File: config.mk
export PLATFORM = ihp-sg13g2
export DESIGN_NAME = regfile_host_port
export DESIGN_NICKNAME = d
export VERILOG_FILES = /design/src/rtl/regfile_host_port_pkg.sv /design/src/rtl/regfile_host_port_sat_counter16.sv /design/src/rtl/regfile_host_port.sv
export SDC_FILE = /design/constraint.sdc
export NUM_CORES = 1
export LEC_CHECK = 0
export ABC_AREA = 1
export BUFFER_PORTS_ARGS = -buffer_cell sg13g2_buf_2
export CORE_ASPECT_RATIO = 0.5
export CORE_MARGIN = 22
export CORE_UTILIZATION = 50
export DETAILED_ROUTE_END_ITERATION = 8
export PLACE_DENSITY = 0.79
export SYNTH_ARGS = -nofsm -noshare
export SYNTH_HDL_FRONTEND = slang
export SYNTH_HIERARCHICAL = 1
export SYNTH_SLANG_ARGS = --single-unit
File: constraint.sdc
create_clock -name clk -period 5.1 [get_ports clk]
set_clock_uncertainty 0.2 [all_clocks]
set_input_delay 0.51 -clock clk [delete_from_list [all_inputs] [get_ports clk]]
set_output_delay 0.51 -clock clk [all_outputs]
set_load 0.01 [all_outputs]
File: src/rtl/regfile_host_port_pkg.sv
// Shared definitions for the register-file host port: FSM encoding and widths.
package regfile_host_port_pkg;

    localparam int DATA_W_DEF = 64;
    localparam int ADDR_W_DEF = 5;
    localparam int STALL_W    = 16;

    typedef enum logic [1:0] {
        ST_IDLE  = 2'd0,
        ST_WRITE = 2'd1,
        ST_READ  = 2'd2,
        ST_RESP  = 2'd3
    } state_t;

endpackage

File: src/rtl/regfile_host_port_sat_counter16.sv
// Saturating up-counter with async active-low clear; holds at all-ones.
module sat_counter16
    import regfile_host_port_pkg::*;
#(
    parameter int W = STALL_W
) (
    input  logic         clk,
    input  logic         rst_n,
    input  logic         inc,
    output logic [W-1:0] cnt
);

    always_ff @(posedge clk or negedge rst_n) begin
        if (!rst_n)
            cnt <= '0;
        else if (inc && (cnt != '1))
            cnt <= cnt + 1'b1;
    end

endmodule

File: src/rtl/regfile_host_port.sv
// Host request/response port onto a register-file side port, stalling on
// collisions with the pipeline write port.
module regfile_host_port
    import regfile_host_port_pkg::*;
#(
    parameter int DATA_W = DATA_W_DEF,
    parameter int ADDR_W = ADDR_W_DEF
) (
    input  logic               clk,
    input  logic               reset_n,
    input  logic               req_valid,
    output logic               req_ready,
    input  logic               req_wr,
    input  logic [ADDR_W-1:0]  req_addr,
    input  logic [DATA_W-1:0]  req_wdata,
    output logic               rsp_valid,
    input  logic               rsp_ready,
    output logic [DATA_W-1:0]  rsp_rdata,
    output logic               rsp_err,
    output logic [ADDR_W-1:0]  swaddr,
    output logic [DATA_W-1:0]  swdata,
    output logic               swena,
    input  logic [DATA_W-1:0]  dff,
    input  logic               pipe_wena,
    input  logic [ADDR_W-1:0]  pipe_waddr,
    output logic [STALL_W-1:0] stall_cnt
);

    state_t              state, state_nxt;
    logic [ADDR_W-1:0]   lat_addr;
    logic [DATA_W-1:0]   lat_wdata;
    logic                rdy_q;
    logic [DATA_W-1:0]   rdata_q, rdata_nxt;
    logic                err_q, err_nxt;
    logic                stall_inc;
    logic                coll, addr_zero, accept;

    assign coll      = pipe_wena && (pipe_waddr == lat_addr);
    assign addr_zero = (lat_addr == '0);
    // Ready is registered so it reads 0 throughout reset and rises on the
    // first edge after release.
    assign req_ready = rdy_q;
    assign accept    = (state == ST_IDLE) && req_valid && rdy_q;
    assign rsp_valid = (state == ST_RESP);
    assign rsp_rdata = rdata_q;
    assign rsp_err   = err_q;

    always_comb begin
        state_nxt = state;
        swaddr    = '0;
        swdata    = '0;
        swena     = 1'b0;
        stall_inc = 1'b0;
        rdata_nxt = rdata_q;
        err_nxt   = err_q;
        case (state)
            ST_IDLE: begin
                if (accept)
                    state_nxt = req_wr ? ST_WRITE : ST_READ;
            end
            ST_WRITE: begin
                swaddr = lat_addr;
                swdata = lat_wdata;
                // Register 0 is read-only: reject before looking at collisions.
                if (addr_zero) begin
                    state_nxt = ST_RESP;
                    rdata_nxt = '0;
                    err_nxt   = 1'b1;
                end else if (coll) begin
                    stall_inc = 1'b1;
                end else begin
                    swena     = 1'b1;
                    state_nxt = ST_RESP;
                    rdata_nxt = lat_wdata;
                    err_nxt   = 1'b0;
                end
            end
            ST_READ: begin
                swaddr = lat_addr;
                if (coll) begin
                    stall_inc = 1'b1;
                end else begin
                    state_nxt = ST_RESP;
                    rdata_nxt = dff;
                    err_nxt   = 1'b0;
                end
            end
            ST_RESP: begin
                if (rsp_ready)
                    state_nxt = ST_IDLE;
            end
            default: state_nxt = ST_IDLE;
        endcase
    end

    always_ff @(posedge clk or negedge reset_n) begin
        if (!reset_n) begin
            state     <= ST_IDLE;
            rdy_q     <= 1'b0;
            lat_addr  <= '0;
            lat_wdata <= '0;
            rdata_q   <= '0;
            err_q     <= 1'b0;
        end else begin
            state   <= state_nxt;
            rdy_q   <= (state_nxt == ST_IDLE);
            rdata_q <= rdata_nxt;
            err_q   <= err_nxt;
            if (accept) begin
                lat_addr  <= req_addr;
                lat_wdata <= req_wdata;
            end
        end
    end

    sat_counter16 #(.W(STALL_W)) u_stall_cnt (
        .clk   (clk),
        .rst_n (reset_n),
        .inc   (stall_inc),
        .cnt   (stall_cnt)
    );

endmodule
[After elaboration in Yosys (flattened, before gate mapping)]
Cells that the tools add are included.
Storage, ports and cells
  bits in registers: 153
  bits of input ports: 144
  output and inout bits: 153
Cells by class
  $add $sub $neg: 1
  equality and inequality tests: 7
  muxes and demuxes: 21
  reductions and logical operators: 10
Operators with widths (number)
  $mux W64: 4
  $pmux W64 S2: 1
  $add A16 B1 Y16 const B: 1
  $ne A16 B16 Y1 const B: 1
  $mux W2: 5
  $pmux W2 S4: 1
  $mux W1: 7
  $eq A5 B5 Y1: 1
  $logic_not A5 Y1: 1
  $mux W5: 1
  $eq A2 B2 Y1 const B: 2
  $logic_and A1 B1 Y1: 4
  $logic_not A2 Y1: 2
  $pmux W1 S2: 2
  $ne A3 B3 Y1 const B: 1
  $reduce_and A3 Y1: 1
  $eq A2 B1 Y1 const B: 1
  $ne A2 B2 Y1 const B: 1
  $reduce_bool A2 Y1: 1
  $reduce_or A2 Y1: 1

[Logic depth before layout (Yosys ltp)]
Gate-level depths: netlist (run 1).
  word-level depth: 6
  mapped depth: 14

[Hierarchy]
Netlist (run 1), hierarchy kept.
By module, submodules not included
  regfile_host_port: instances 1, cells an instance 775, area an instance 13533.6 µm²
  sat_counter16: instances 1, cells an instance 107, area an instance 1627.5 µm²

[Least setup slack after synthesis (run 1)]
No wires, ideal clock.
  path kind: flip-flop to flip-flop
  from: register u_stall_cnt.cnt[0]
  to: register u_stall_cnt.cnt[5]
  arrival: 1.634 ns
  setup slack: 3.147 ns
  cell stages (with the launch flop): 12
  clock period less this slack: 1.953 ns
  cell sequence: dfrbpq_1 nand2_2 nor3_2 nand4_1 nor3_2 nand3_1 nor3_2 nand3_1 nand2_2 buf_8 nand2_2 nand2_1
Between the ends
  word-level cells in the longest chain between the ends: 2
  elaborated cells on any way between the ends: 3
  those cells by class: 1 x add/sub; 1 x eq/ne; 1 x reduce/logical
RTL lines
  start, declared: RTL line regfile_host_port_sat_counter16.sv:10  | output logic [W-1:0] cnt
  start signal, assigned: RTL line regfile_host_port_sat_counter16.sv:17  | cnt <= cnt + 1'b1;
  parallel branches: the longest is 2 deep, another holds $add A16 B1 Y16
Parallel ways; which one is timed is not known.
A chain may end at the register's enable or synchronous reset.

[Worst setup path after layout (run 1)]
  from: register u_stall_cnt.cnt[0]
  to: register u_stall_cnt.cnt[8]
Same word-level chain as after synthesis.

==> summary.md, run 1 <==
| Metric | Value |
|---|---|
| Largest cells by area after synthesis | `dfrbpq_1, nand2_2, mux2_1` |
| Synth Register Bits | `153` |
| Syn nets | `1026` |
| Post-Syn Area per Cell | `17.2 um2` |
| Final setup TNS | `0 ns` |
| Post-DP HPWL | `31.6 mm` |
| Top cell type's share of synthesized area | `0.494` |
| Total gr overflow | `0` |
| FF/Latch Area | `between 7000 and 8000 um2` |
| Max Root-Sink Buffers | `3` |
| DRT Pass-1 Iters | `4` |
| Total clock sinks | `153` |
| Setup bufs post-CTS | `0` |
| Critical Path Slowest Stage Cell | `nand4_1` |
| Max Fclk | `417 MHz` |
| Drt via density | `5.77` |
| Clk Latency, worst-skew pair | `0.36 ns` |
| Multi-input gate area | `~6500 um2` |
| Post-synthesis cell type with the largest combined area | `dfrbpq_1` |
| CP endpoint kind | `flip-flop` |
| Hold Crit Class | `flip-flop to flip-flop` |
| Final Hold Vio Count | `0` |
| CTS tree | `built` |
| Starting Density | `0.510` |
| Routed len/inst | `29.9 um` |
| CTS resizes | `0` |
| First-pass GRT wire length | `just under 60 mm` |
| RSZ-0062 raised after global routing | `false` |
| Die ar. | `~49000 um2` |
| Slew headroom | `0.886` |
| Die height | `167 um` |
| Max-fanout violation count | `1` |
| Cell Area, Synth | `15200 um2` |
| CP Data Arrival Time | `2.44 ns` |
| Pin count of the biggest net entering global routing | `17` |
| H-tree Lvls | `5` |
| Final net count | `1423` |
| Max-capacitance violation count | `0` |
| Worst-Margin Slew | `0.286 ns` |
| Netlist cell types | `27` |
| Vias post-DR | `7414` |
| Commonest non-fill, non-tap cell in the layout | `buf_2` |
| Critical Path Max Stage Delay | `0.29 ns` |
| Final slew viol count | `0` |
| GRT Overall Usage | `0.103` |
| Worst Path Required | `5.14 ns` |
| CTS Buf Count | `49` |
| Final routed DRC violation total | `0` |
| Post-synthesis sequential area ratio | `0.494` |
| Die X | `290 um` |
| CP delay by family, top | `simple AND/OR/NAND/NOR gates` |
| Final ANT Viol Nets | `0` |
| Crit-path cells | `nand2_2 > nor3_2 > nand4_1 > nor3_2 > nand3_1 > nor3_2 > nand3_1 > nand2_2 > buf_1 > nand2_1 > nand2_1` |
| Failing checks | `fanout limit` |
| Ant diodes | `0` |
| Yosys warning total | `4` |
| Well tap count | `0` |
| Core ar. | `29700 um2` |
| Clk Tree Root Cell | `buf_8` |
| CP startpoint kind | `flip-flop` |
| Post-Syn Instances | `slightly below 900` |
| Commonest non-fill, non-tap cells in the layout | `buf_2, nand2_1, dfrbpq_1` |
| Most frequent CP cell | `nor3_2` |
| Critical path class | `flip-flop to flip-flop` |
| Port bufs | `between 200 and 300` |
| Vias in the first global route | `7599` |
| Layout cell share with drive strength beyond 1 | `0.393` |
| Period utilization | `0.471` |
| Top FF cell, synth | `dfrbpq_1` |
| Reg clk slew, reported paths | `0.03 ns` |
| # rows | `32` |
| Top-level I/O count | `297` |
| Placer Congestion | `0.535` |
| Area Overhead vs Synth | `26.4%` |
| Antenna violations before repair | `0` |
| Peak VDD IR | `between 6 and 7 mV` |
| # fillers | `approximately 1500` |
| Power Density | `302 nW/um2` |
| Routed WL | `38.4 mm` |
| Outcome | `complete, but fails checks` |
| Worst path buffer plus inverter count | `1` |
| Setup violations, final | `0` |
| Crit-path max FO | `8` |
| Final hold slack | `0.0858 ns` |
| P_leak | `between 0.8 and 0.9 uW` |
| Hold buffer count at CTS | `0` |
| Fin crit period | `approximately 2.4 ns` |
| Initial DRC count | `341` |
-- worst register-to-register path, stage delays in order, from the launching register on --
cell and delay (ns):
dfrbpq_1 0.25, nand2_2 0.11, nor3_2 0.14, nand4_1 0.29
nor3_2 0.19, nand3_1 0.22, nor3_2 0.20, nand3_1 0.18
nand2_2 0.14, buf_1 0.24, nand2_1 0.09, nand2_1 0.04
-- metrics by stage --
step | util | worst slack, ns | instance area (um2) | total power (uW) | std cells
6_report | 0.644 | 2.70 | 19200 | 5790 | 1284
5_1_grt | 0.644 | 2.42 | 19200 | 6090 | 1284
4_1_cts | 0.644 | 2.71 | 19200 | 5810 | 1284
3_5_place_dp | 0.593 | 2.71 | 17600 | 4440 | 1228
3_3_place_gp | 0.593 | 2.78 | 17600 | 4400 | 1228
2_1_floorplan | - | 3.15 | 15200 | 3940 | 882
-- registers in the layout (all words and copies together), names as in the netlist --
register         flops
lat_wdata           64
rsp_rdata           64
u_stall_cnt/cnt     16
lat_addr             5
state                2
req_ready            1
rsp_err              1
-- layer usage --
metal,track usage,wire [um]
Metal2,0.292,23400
Metal3,0.136,13900
Metal4,0.00116,1100
Metal5,0,3
-- cell type report --
type	instances	share of cell area
inverter	23	0.00777
clock inverter	7	0.00199
sequential	153	0.391
timing repair buffer	406	0.182
clock buffer	49	0.0785
multi-input combinational	646	0.339
-- synth_stat cells, types with 4 or more instances --
cell type,n
buf_1,10
inv_1,16
xor2_1,6
nand2_2,142
nand3_1,81
nor2_2,4
buf_8,4
nand2_1,161
inv_2,4
buf_2,32
nor2b_1,71
o21ai_1,6
dfrbpq_1,153
nor2_1,17
a21oi_1,73
mux2_1,66
buf_16,12
nand2b_1,5
-- cell families after synthesis --
kind of cell / count (synthesis) / share of synthesized area
AO/OA/AOI/OAI: 79 / 0.0473
XOR/XNOR: 9 / 0.00862
buffers and inverters: 83 / 0.0778
flip-flops: 153 / 0.494
AND/OR/NAND/NOR: 492 / 0.293
multiplexers: 66 / 0.0790
-- power by group --
part / total, uW / switching [uW] / internal, uW
registers: 2600 / 263 / 2340
logic: 1840 / 975 / 864
clock network: 1350 / 417 / 933
total: 5790 / 1660 / 4130
-- path summary, 6_finish.rpt --
| kind | startpoint | cells after the start | to | slack, ns |
|---|---|---|---|---|
| setup / recovery | u_stall_cnt/cnt[0]$_DFFE_PN0P_ | 11 | u_stall_cnt/cnt[8]$_DFFE_PN0P_ | 2.70 |
| hold / removal | rsp_rdata[49]$_DFFE_PN0P_ | 2 | rsp_rdata[49]$_DFFE_PN0P_ | 0.09 |
| setup reg to reg | u_stall_cnt/cnt[0]$_DFFE_PN0P_ | 11 | u_stall_cnt/cnt[8]$_DFFE_PN0P_ | 2.70 |
| hold reg to reg | rsp_rdata[49]$_DFFE_PN0P_ | 2 | rsp_rdata[49]$_DFFE_PN0P_ | 0.09 |
| max in group asynchronous | reset_n | 6 | rsp_rdata[51]$_DFFE_PN0P_ | 3.29 |
| min in group asynchronous | reset_n | 1 | lat_wdata[39]$_DFFE_PN0P_ | 0.16 |
(Power assumes the default switching activity.)
==> inputs of run 2 (changes only) <==
--- a/config.mk
+++ b/config.mk
@@ -5,13 +5,13 @@
 export SDC_FILE = /design/constraint.sdc
 export NUM_CORES = 1
 export LEC_CHECK = 0
-export ABC_AREA = 1
+export ABC_AREA = 0
 export BUFFER_PORTS_ARGS = -buffer_cell sg13g2_buf_2
 export CORE_ASPECT_RATIO = 0.5
 export CORE_MARGIN = 22
 export CORE_UTILIZATION = 50
 export DETAILED_ROUTE_END_ITERATION = 8
-export PLACE_DENSITY = 0.79
+export PLACE_DENSITY = 0.76
 export SYNTH_ARGS = -nofsm -noshare
 export SYNTH_HDL_FRONTEND = slang
 export SYNTH_HIERARCHICAL = 1
==> constraint.sdc (replaced) <==
create_clock -name clk -period 2.3 [get_ports clk]
set_clock_uncertainty 0.2 [all_clocks]
set_input_delay 0.23 -clock clk [delete_from_list [all_inputs] [get_ports clk]]
set_output_delay 0.23 -clock clk [all_outputs]
set_load 0.01 [all_outputs]
==> summary.md, run 2 <==
| Metric | Value |
|---|---|
| Port bufs | `296 (unchanged)` |
| CP Data Arrival Time | `1.78 ns (-0.66 ns)` |
| Fin crit period | `between 2 and 2.5 ns` |
| First-pass GRT wire length | `84.2 mm (+44%)` |
| Overall power | `12700 uW (+120%)` |
| Max Fclk | `452 MHz` |
| Routed len/inst | `32.1 um (+7.4%)` |
| Antenna violations before repair | `0 (unchanged)` |
| Synth Register Bits | `153 (unchanged)` |
| Final slew viol count | `0 (unchanged)` |
| Vias post-DR | `11900 (+60%)` |
| Syn nets | `1304 (+27%)` |
| CP endpoint kind | `primary output` |
| Final net count | `1877 (+32%)` |
| Post-Syn Area per Cell | `16.3 um2 (-5.4%)` |
| Die ar. | `57800 um2 (+19%)` |
| Placer Congestion | `0.528 (-1.3%)` |
| Pin count of the biggest net entering global routing | `17 (unchanged)` |
| Total clock sinks | `153 (unchanged)` |
| Core ar. | `37400 um2 (+26%)` |
| Peak VDD IR | `13.4 mV (+110%)` |
| Max-fanout violation count | `1 (unchanged)` |
| Layout cell share with drive strength beyond 1 | `0.235 (-0.157)` |
| Final setup TNS | `0 ns (unchanged)` |
| Critical Path Max Stage Delay | `0.24 ns (-0.05 ns)` |
| Cell Area, Synth | `18900 um2 (+24%)` |
| Max-capacitance violation count | `0 (unchanged)` |
| Hold Crit Class | `primary input to flip-flop` |
| Top-level I/O count | `297 (unchanged)` |
| Post-DP HPWL | `40.9 mm (+30%)` |
| CP Launch Point | `state[0]$_DFF_PN0_` |
| Clk Tree Root Cell | `buf_8` |
| Final Hold Vio Count | `0 (unchanged)` |
| Die X | `319 um (+9.8%)` |
| Reg clk slew, reported paths | `0.03 ns (about the same)` |
| Top cell type's share of synthesized area | `0.397 (-0.0970)` |
| Setup violations, final | `0 (unchanged)` |
| Routed WL | `55.8 mm (+45%)` |
| Largest cells by area after synthesis | `dfrbpq_1, mux2_1, nor4_1` |
| Netlist cell types | `33 (+22%)` |
| Vias in the first global route | `11400 (+50%)` |
| Initial DRC count | `922 (+170%)` |
| Well tap count | `0 (unchanged)` |
| Worst-Margin Slew | `0.316 ns (+0.0298 ns)` |
| Clk Latency, worst-skew pair | `0.38 ns (+0.02 ns)` |
| Post-synthesis sequential area ratio | `0.397 (-0.0970)` |
| Worst r2r src | `state[0]$_DFF_PN0_` |
| Yosys warning total | `4 (unchanged)` |
| RSZ-0062 raised after global routing | `false` |
| Post-Syn Instances | `1160 (+32%)` |
| Most frequent CP cell | `buf_1` |
| Area Overhead vs Synth | `35.5%` |
| Post-synthesis cell type with the largest combined area | `dfrbpq_1` |
| Die height | `181 um (+8.5%)` |
| Crit-path max FO | `8 (unchanged)` |
| Top FF cell, synth | `dfrbpq_1` |
| Drt via density | `6.84 (+18%)` |
| # rows | `36 (+13%)` |
| CP startpoint kind | `flip-flop` |
| Hold_sp | `pipe_waddr[0]` |
| Power Density | `498 nW/um2 (+65%)` |
| Critical path class | `flip-flop to primary output` |
| Total gr overflow | `0 (unchanged)` |
| Commonest non-fill, non-tap cell in the layout | `buf_2` |
| CTS tree | `built` |
| CTS Buf Count | `49 (unchanged)` |
| GRT Overall Usage | `0.122 (+0.0199)` |
| Final ANT Viol Nets | `0 (unchanged)` |
| Most common cell in the netlist | `dfrbpq_1` |
| Crit-path cells | `nor2b_2 > buf_1 > buf_1 > buf_1 > buf_1 > and2_1 > buf_2` |
| P_leak | `0.957 uW (+19%)` |
| Final routed DRC violation total | `0 (unchanged)` |
| # fillers | `1684 (+11%)` |
| Critical Path Slowest Stage Cell | `dfrbpq_1` |
| Starting Density | `0.505 (-0.00520)` |
| Worst path buffer plus inverter count | `5 (+4)` |
| Worst Path Required | `1.87 ns (-3.27 ns)` |
| DRT Pass-1 Iters | `5 (+1)` |
| Final hold slack | `0.0718 ns (-0.0140 ns)` |
| Outcome | `complete, but fails checks` |
| Period utilization | `0.963` |
| Post-synth top cells | `dfrbpq_1, nor4_1, and2_1` |
| Commonest non-fill, non-tap cells in the layout | `buf_2, buf_1, dfrbpq_1` |
| Ant diodes | `0 (unchanged)` |
| Failing checks | `fanout limit` |
| CP delay by family, top | `buffers and inverters` |
| Slew headroom | `0.874 (-0.0119)` |
| H-tree Lvls | `5 (unchanged)` |
| Max Root-Sink Buffers | `3 (unchanged)` |
[run 2: cell types whose count changed in the layout (fill, tap and decap cells not counted), sizes merged, moves of 59 or more]
cell and delta:
and2 +76, buf +114, a221oi +66, nor2b -68, dlygate4sd3 +139, nor4 +129, nand2 -296, o21ai +60
nand3 -78, nand2b +63, nor3 +59, a21o +64, and3 +67
[run 2: cell type report]
| type | count | area, um2 | share of cell area |
|---|---|---|---|
| multi-input combinational | 804 | 9550 | 0.374 |
| sequential | 153 | 7500 | 0.293 |
| inverter | 66 | 359 | 0.0141 |
| clock inverter | 7 | 38.1 | 0.00149 |
| clock buffer | 49 | 1500 | 0.0588 |
| timing repair buffer | 659 | 6610 | 0.259 |
[run 2: path summary, 6_finish.rpt]
path	endpoint	slack (ns)	depth (start not counted)
worst max-delay path	swdata[52]	0.09	7
max in group asynchronous	lat_wdata[23]$_DFFE_PN0P_	0.83	5
worst min-delay path	rsp_rdata[62]$_DFFE_PN0P_	0.07	5
min in group asynchronous	rsp_err$_DFFE_PN0P_	0.32	2
worst max register to register	req_ready$_DFF_PN0_	0.21	7
worst min register to register	u_stall_cnt/cnt[9]$_DFFE_PN0P_	0.12	1
[run 2: logic make-up (layout without fill, tap and decap cells)]
kind of cell	Yosys count	in the layout	synth area share
compound gates	274	274	0.166
buf+inv	203	781	0.0962
flops	153	153	0.397
mux	71	71	0.0683
xor+xnor	8	8	0.00616
simple gates	451	451	0.266
[run 2: routing by layer]
layer	GRT usage	routed length, um
Metal5	0.000352	107
Metal4	0.0119	5330
Metal3	0.152	19500
Metal2	0.349	30900
[run 2: stage by stage]
| step | instances | area [um2] | setup slack, ns | utilization |
|---|---|---|---|---|
| 2_1_floorplan | 1160 | 18900 | 0.479 | - |
| 3_3_place_gp | 1540 | 21700 | 0.402 | 0.581 |
| 3_5_place_dp | 1540 | 21700 | 0.291 | 0.581 |
| 4_1_cts | 1735 | 25500 | 0.0625 | 0.683 |
| 5_1_grt | 1738 | 25600 | 0.00396 | 0.684 |
| 6_report | 1738 | 25600 | 0.0861 | 0.684 |
[run 2: repair_timing]
action / 4_1_cts / 5_1_grt
gates cloned: 0 / 0
hold buffers: 139 / 0
setup endpoints to repair: 9 / 9
resized for setup: 1 / 3
endpoints found under the hold margin: 138 / 0
setup buffers: 0 / 3
[run 2: worst register-to-register path, stage by stage (launching register included)]
cell and delay [ns]:
dfrbpq_1 0.23, buf_1 0.17, nor2_2 0.18, and3_1 0.37, buf_4 0.23, nor2b_1 0.14, a221oi_1 0.05, dlygate4sd3_1 0.40
[run 2: where the power goes]
group	total (uW)	switching [uW]	internal [uW]
Sequential	5130	446	4690
Clock	3040	971	2070
Combinational	4550	2630	1920
==> inputs of run 3 (changes only) <==
--- a/config.mk
+++ b/config.mk
@@ -8,10 +8,11 @@
 export ABC_AREA = 0
 export BUFFER_PORTS_ARGS = -buffer_cell sg13g2_buf_2
 export CORE_ASPECT_RATIO = 0.5
-export CORE_MARGIN = 22
 export CORE_UTILIZATION = 50
+export CTS_BUF_LIST = sg13g2_buf_8 sg13g2_buf_16
 export DETAILED_ROUTE_END_ITERATION = 8
 export PLACE_DENSITY = 0.76
+export SLEW_MARGIN = 20
 export SYNTH_ARGS = -nofsm -noshare
 export SYNTH_HDL_FRONTEND = slang
 export SYNTH_HIERARCHICAL = 1
==> summary.md, run 3 (synthesis results as in run 2) <==
| Metric | Value |
|---|---|
| DRT Pass-1 Iters | `5 (unchanged)` |
| Multi-input gate area | `9550 um2 (unchanged)` |
| Crit-path cells | `buf_1 > nor2_2 > and3_1 > buf_1 > nor2b_1 > a221oi_1 > dlygate4sd3_1` |
| Final routed DRC violation total | `0 (unchanged)` |
| Switch share | `0.315 (-0.00316)` |
| Max Root-Sink Buffers | `3 (unchanged)` |
| Final ANT Viol Nets | `0 (unchanged)` |
| Area Overhead vs Synth | `34.8%` |
| Initial DRC count | `1207 (+31%)` |
| Total gr overflow | `0 (unchanged)` |
| Sequential share of power | `0.407 (+0.004)` |
| Most frequent CP cell | `buf_1` |
| Period utilization | `0.935 (-0.0272)` |
| RSZ-0062 raised after global routing | `false` |
| Top-level I/O count | `297 (unchanged)` |
| Clock power share | `0.240 (about the same)` |
| Routed len/inst | `31.5 um (-2.0%)` |
| Core ar. | `36300 um2 (-2.9%)` |
| Final net count | `1860 (-0.91%)` |
| FF-to-FF End | `req_ready$_DFF_PN0_` |
| Die X | `310 um (-2.8%)` |
| CP endpoint kind | `flip-flop` |
| Final Hold Vio Count | `0 (unchanged)` |
| Antenna violations before repair | `0 (unchanged)` |
| Final setup TNS | `0 ns (unchanged)` |
| Failing checks | `fanout limit` |
| Internal power | `8650 uW (-0.35%)` |
| Ant diodes | `0 (unchanged)` |
| Worst r2r src | `state[0]$_DFF_PN0_` |
| Setup violations, final | `0 (unchanged)` |
| Peak VDD IR | `10.0 mV (-25%)` |
| Final setup margin | `0.149 ns (+0.0627 ns)` |
| Worst-Margin Slew | `0.310 ns (-0.00618 ns)` |
| Hold Crit Class | `primary input to async pin` |
| Critical Path Max Stage Delay | `0.40 ns (+0.16 ns)` |
| Max-capacitance violation count | `0 (unchanged)` |
| Layout cell share with drive strength beyond 1 | `0.243 (+0.00755)` |
| Placer Congestion | `0.545 (+3.2%)` |
| Critical Path Slowest Stage Cell | `dlygate4sd3_1` |
| Vias post-DR | `11600 (-2.0%)` |
| # rows | `35 (-2.8%)` |
| Power Density | `497 nW/um2 (-0.28%)` |
| Critical path class | `flip-flop to flip-flop` |
| Routed WL | `54.1 mm (-3.0%)` |
| P_leak | `0.892 uW (-6.8%)` |
| Die ar. | `53400 um2 (-7.6%)` |
| Worst path buffer plus inverter count | `3 (-2)` |
| Slew headroom | `0.876 (+0.00246)` |
| Well tap count | `0 (unchanged)` |
| Dpl ws | `0.252 ns (-0.0388 ns)` |
| Final slew viol count | `0 (unchanged)` |
| Commonest non-fill, non-tap cells in the layout | `buf_2, buf_1, dfrbpq_1` |
| Pin count of the biggest net entering global routing | `17 (unchanged)` |
| CTS Buf Count | `49 (unchanged)` |
| Comb pwr share | `0.353 (-0.005)` |
| Setup slack, reg-to-reg | `0.15 ns (-0.06 ns)` |
| Clk Latency, worst-skew pair | `0.37 ns (about the same)` |
| Reg clk slew, reported paths | `0.03 ns (about the same)` |
| CP Launch Point | `state[0]$_DFF_PN0_` |
| Port bufs | `296 (unchanged)` |
| Starting Density | `0.520 (+0.0153)` |
| Setup bufs post-CTS | `0 (unchanged)` |
| Max Fclk | `465 MHz (+2.9%)` |
| FF/Latch Area | `7500 um2 (unchanged)` |
| CTS tree | `built` |
| CP Data Arrival Time | `2.20 ns (+0.42 ns)` |
| Post-DP HPWL | `40.1 mm (-2.2%)` |
| Crit-path max FO | `8 (unchanged)` |
| Vias in the first global route | `11300 (-0.99%)` |
| Clk Tree Root Cell | `buf_8` |
| Net switching power | `3980 uW (-1.8%)` |
| Reg2Reg Depth | `7 (unchanged)` |
| First-pass GRT wire length | `81.5 mm (-3.2%)` |
| # fillers | `1644 (-2.4%)` |
| CP delay by family, top | `buffers and inverters` |
| Overall power | `12600 uW (-0.81%)` |
| Worst Path Required | `2.35 ns (+0.48 ns)` |
| Die height | `172 um (-5.0%)` |
| Outcome | `complete, but fails checks` |
| Total clock sinks | `153 (unchanged)` |
| Max-fanout violation count | `1 (unchanged)` |
| Fin crit period | `2.15 ns (-0.0627 ns)` |
| Commonest non-fill, non-tap cell in the layout | `buf_2` |
| GRT Overall Usage | `0.129 (+0.00618)` |
| Drt via density | `6.77 (-1.1%)` |
| CP startpoint kind | `flip-flop` |
| H-tree Lvls | `5 (unchanged)` |
==> run 3: changes by cell type in the layout (fill, tap and decap cells not counted), sizes merged <==
cell         change
buf             -15
dlygate4sd3      -2
==> run 3: worst max-delay path by stage <==
stage	to	slack [ns]	cells past startpoint
final	req_ready$_DFF_PN0_	0.15	7
after floorplan	u_stall_cnt/cnt[14]$_DFFE_PN0P_	0.48	11
after CTS	swdata[30]	0.002	8
after global placement	u_stall_cnt/cnt[14]$_DFFE_PN0P_	0.34	8
after global routing	swdata[30]	0.01	8
after detailed placement	u_stall_cnt/cnt[14]$_DFFE_PN0P_	0.25	8
==> run 3: final cells by class <==
class                   instances  share of cell area
clock buffers                  49              0.0592
clock inverters                 7             0.00150
inverters                      66              0.0141
multi-input cells             804               0.376
flip-flops and latches        153               0.295
repair buffers                642               0.255
==> run 3: per-stage QoR <==
step                      hold slack (ns)  utilization  cell area [um2]  std cells
after floorplan                    0.0955            -            18900       1160
after global placement             0.0894        0.597            21600       1528
after detailed placement           0.0909        0.597            21600       1528
after CTS                          0.0416        0.701            25400       1721
after global routing               0.0582        0.701            25400       1721
final                              0.0755        0.701            25400       1721
==> run 3: power by group through the flow <==
stage	logic (uW)	registers, uW	clock network (uW)
floorplan	2920	5070	0
global placement	4050	5120	0
detailed placement	4180	5140	0
CTS	4350	5120	3040
global route	4840	5200	3170
finish	4450	5140	3040
==> run 3: what timing repair did <==
action                                  CTS  global route
hold buffers                            137             0
resized for setup                         0             5
endpoints found under the hold margin   136             0
endpoints found under the setup margin    0            13
==> run 3: layer usage <==
metal | wire length, um | vias to the layer above | GRT usage
Metal1 | - | 5480 | -
Metal2 | 29900 | 5449 | 0.369
Metal3 | 19500 | 704 | 0.164
Metal4 | 4750 | 11 | 0.0107
Metal5 | 45 | - | 0
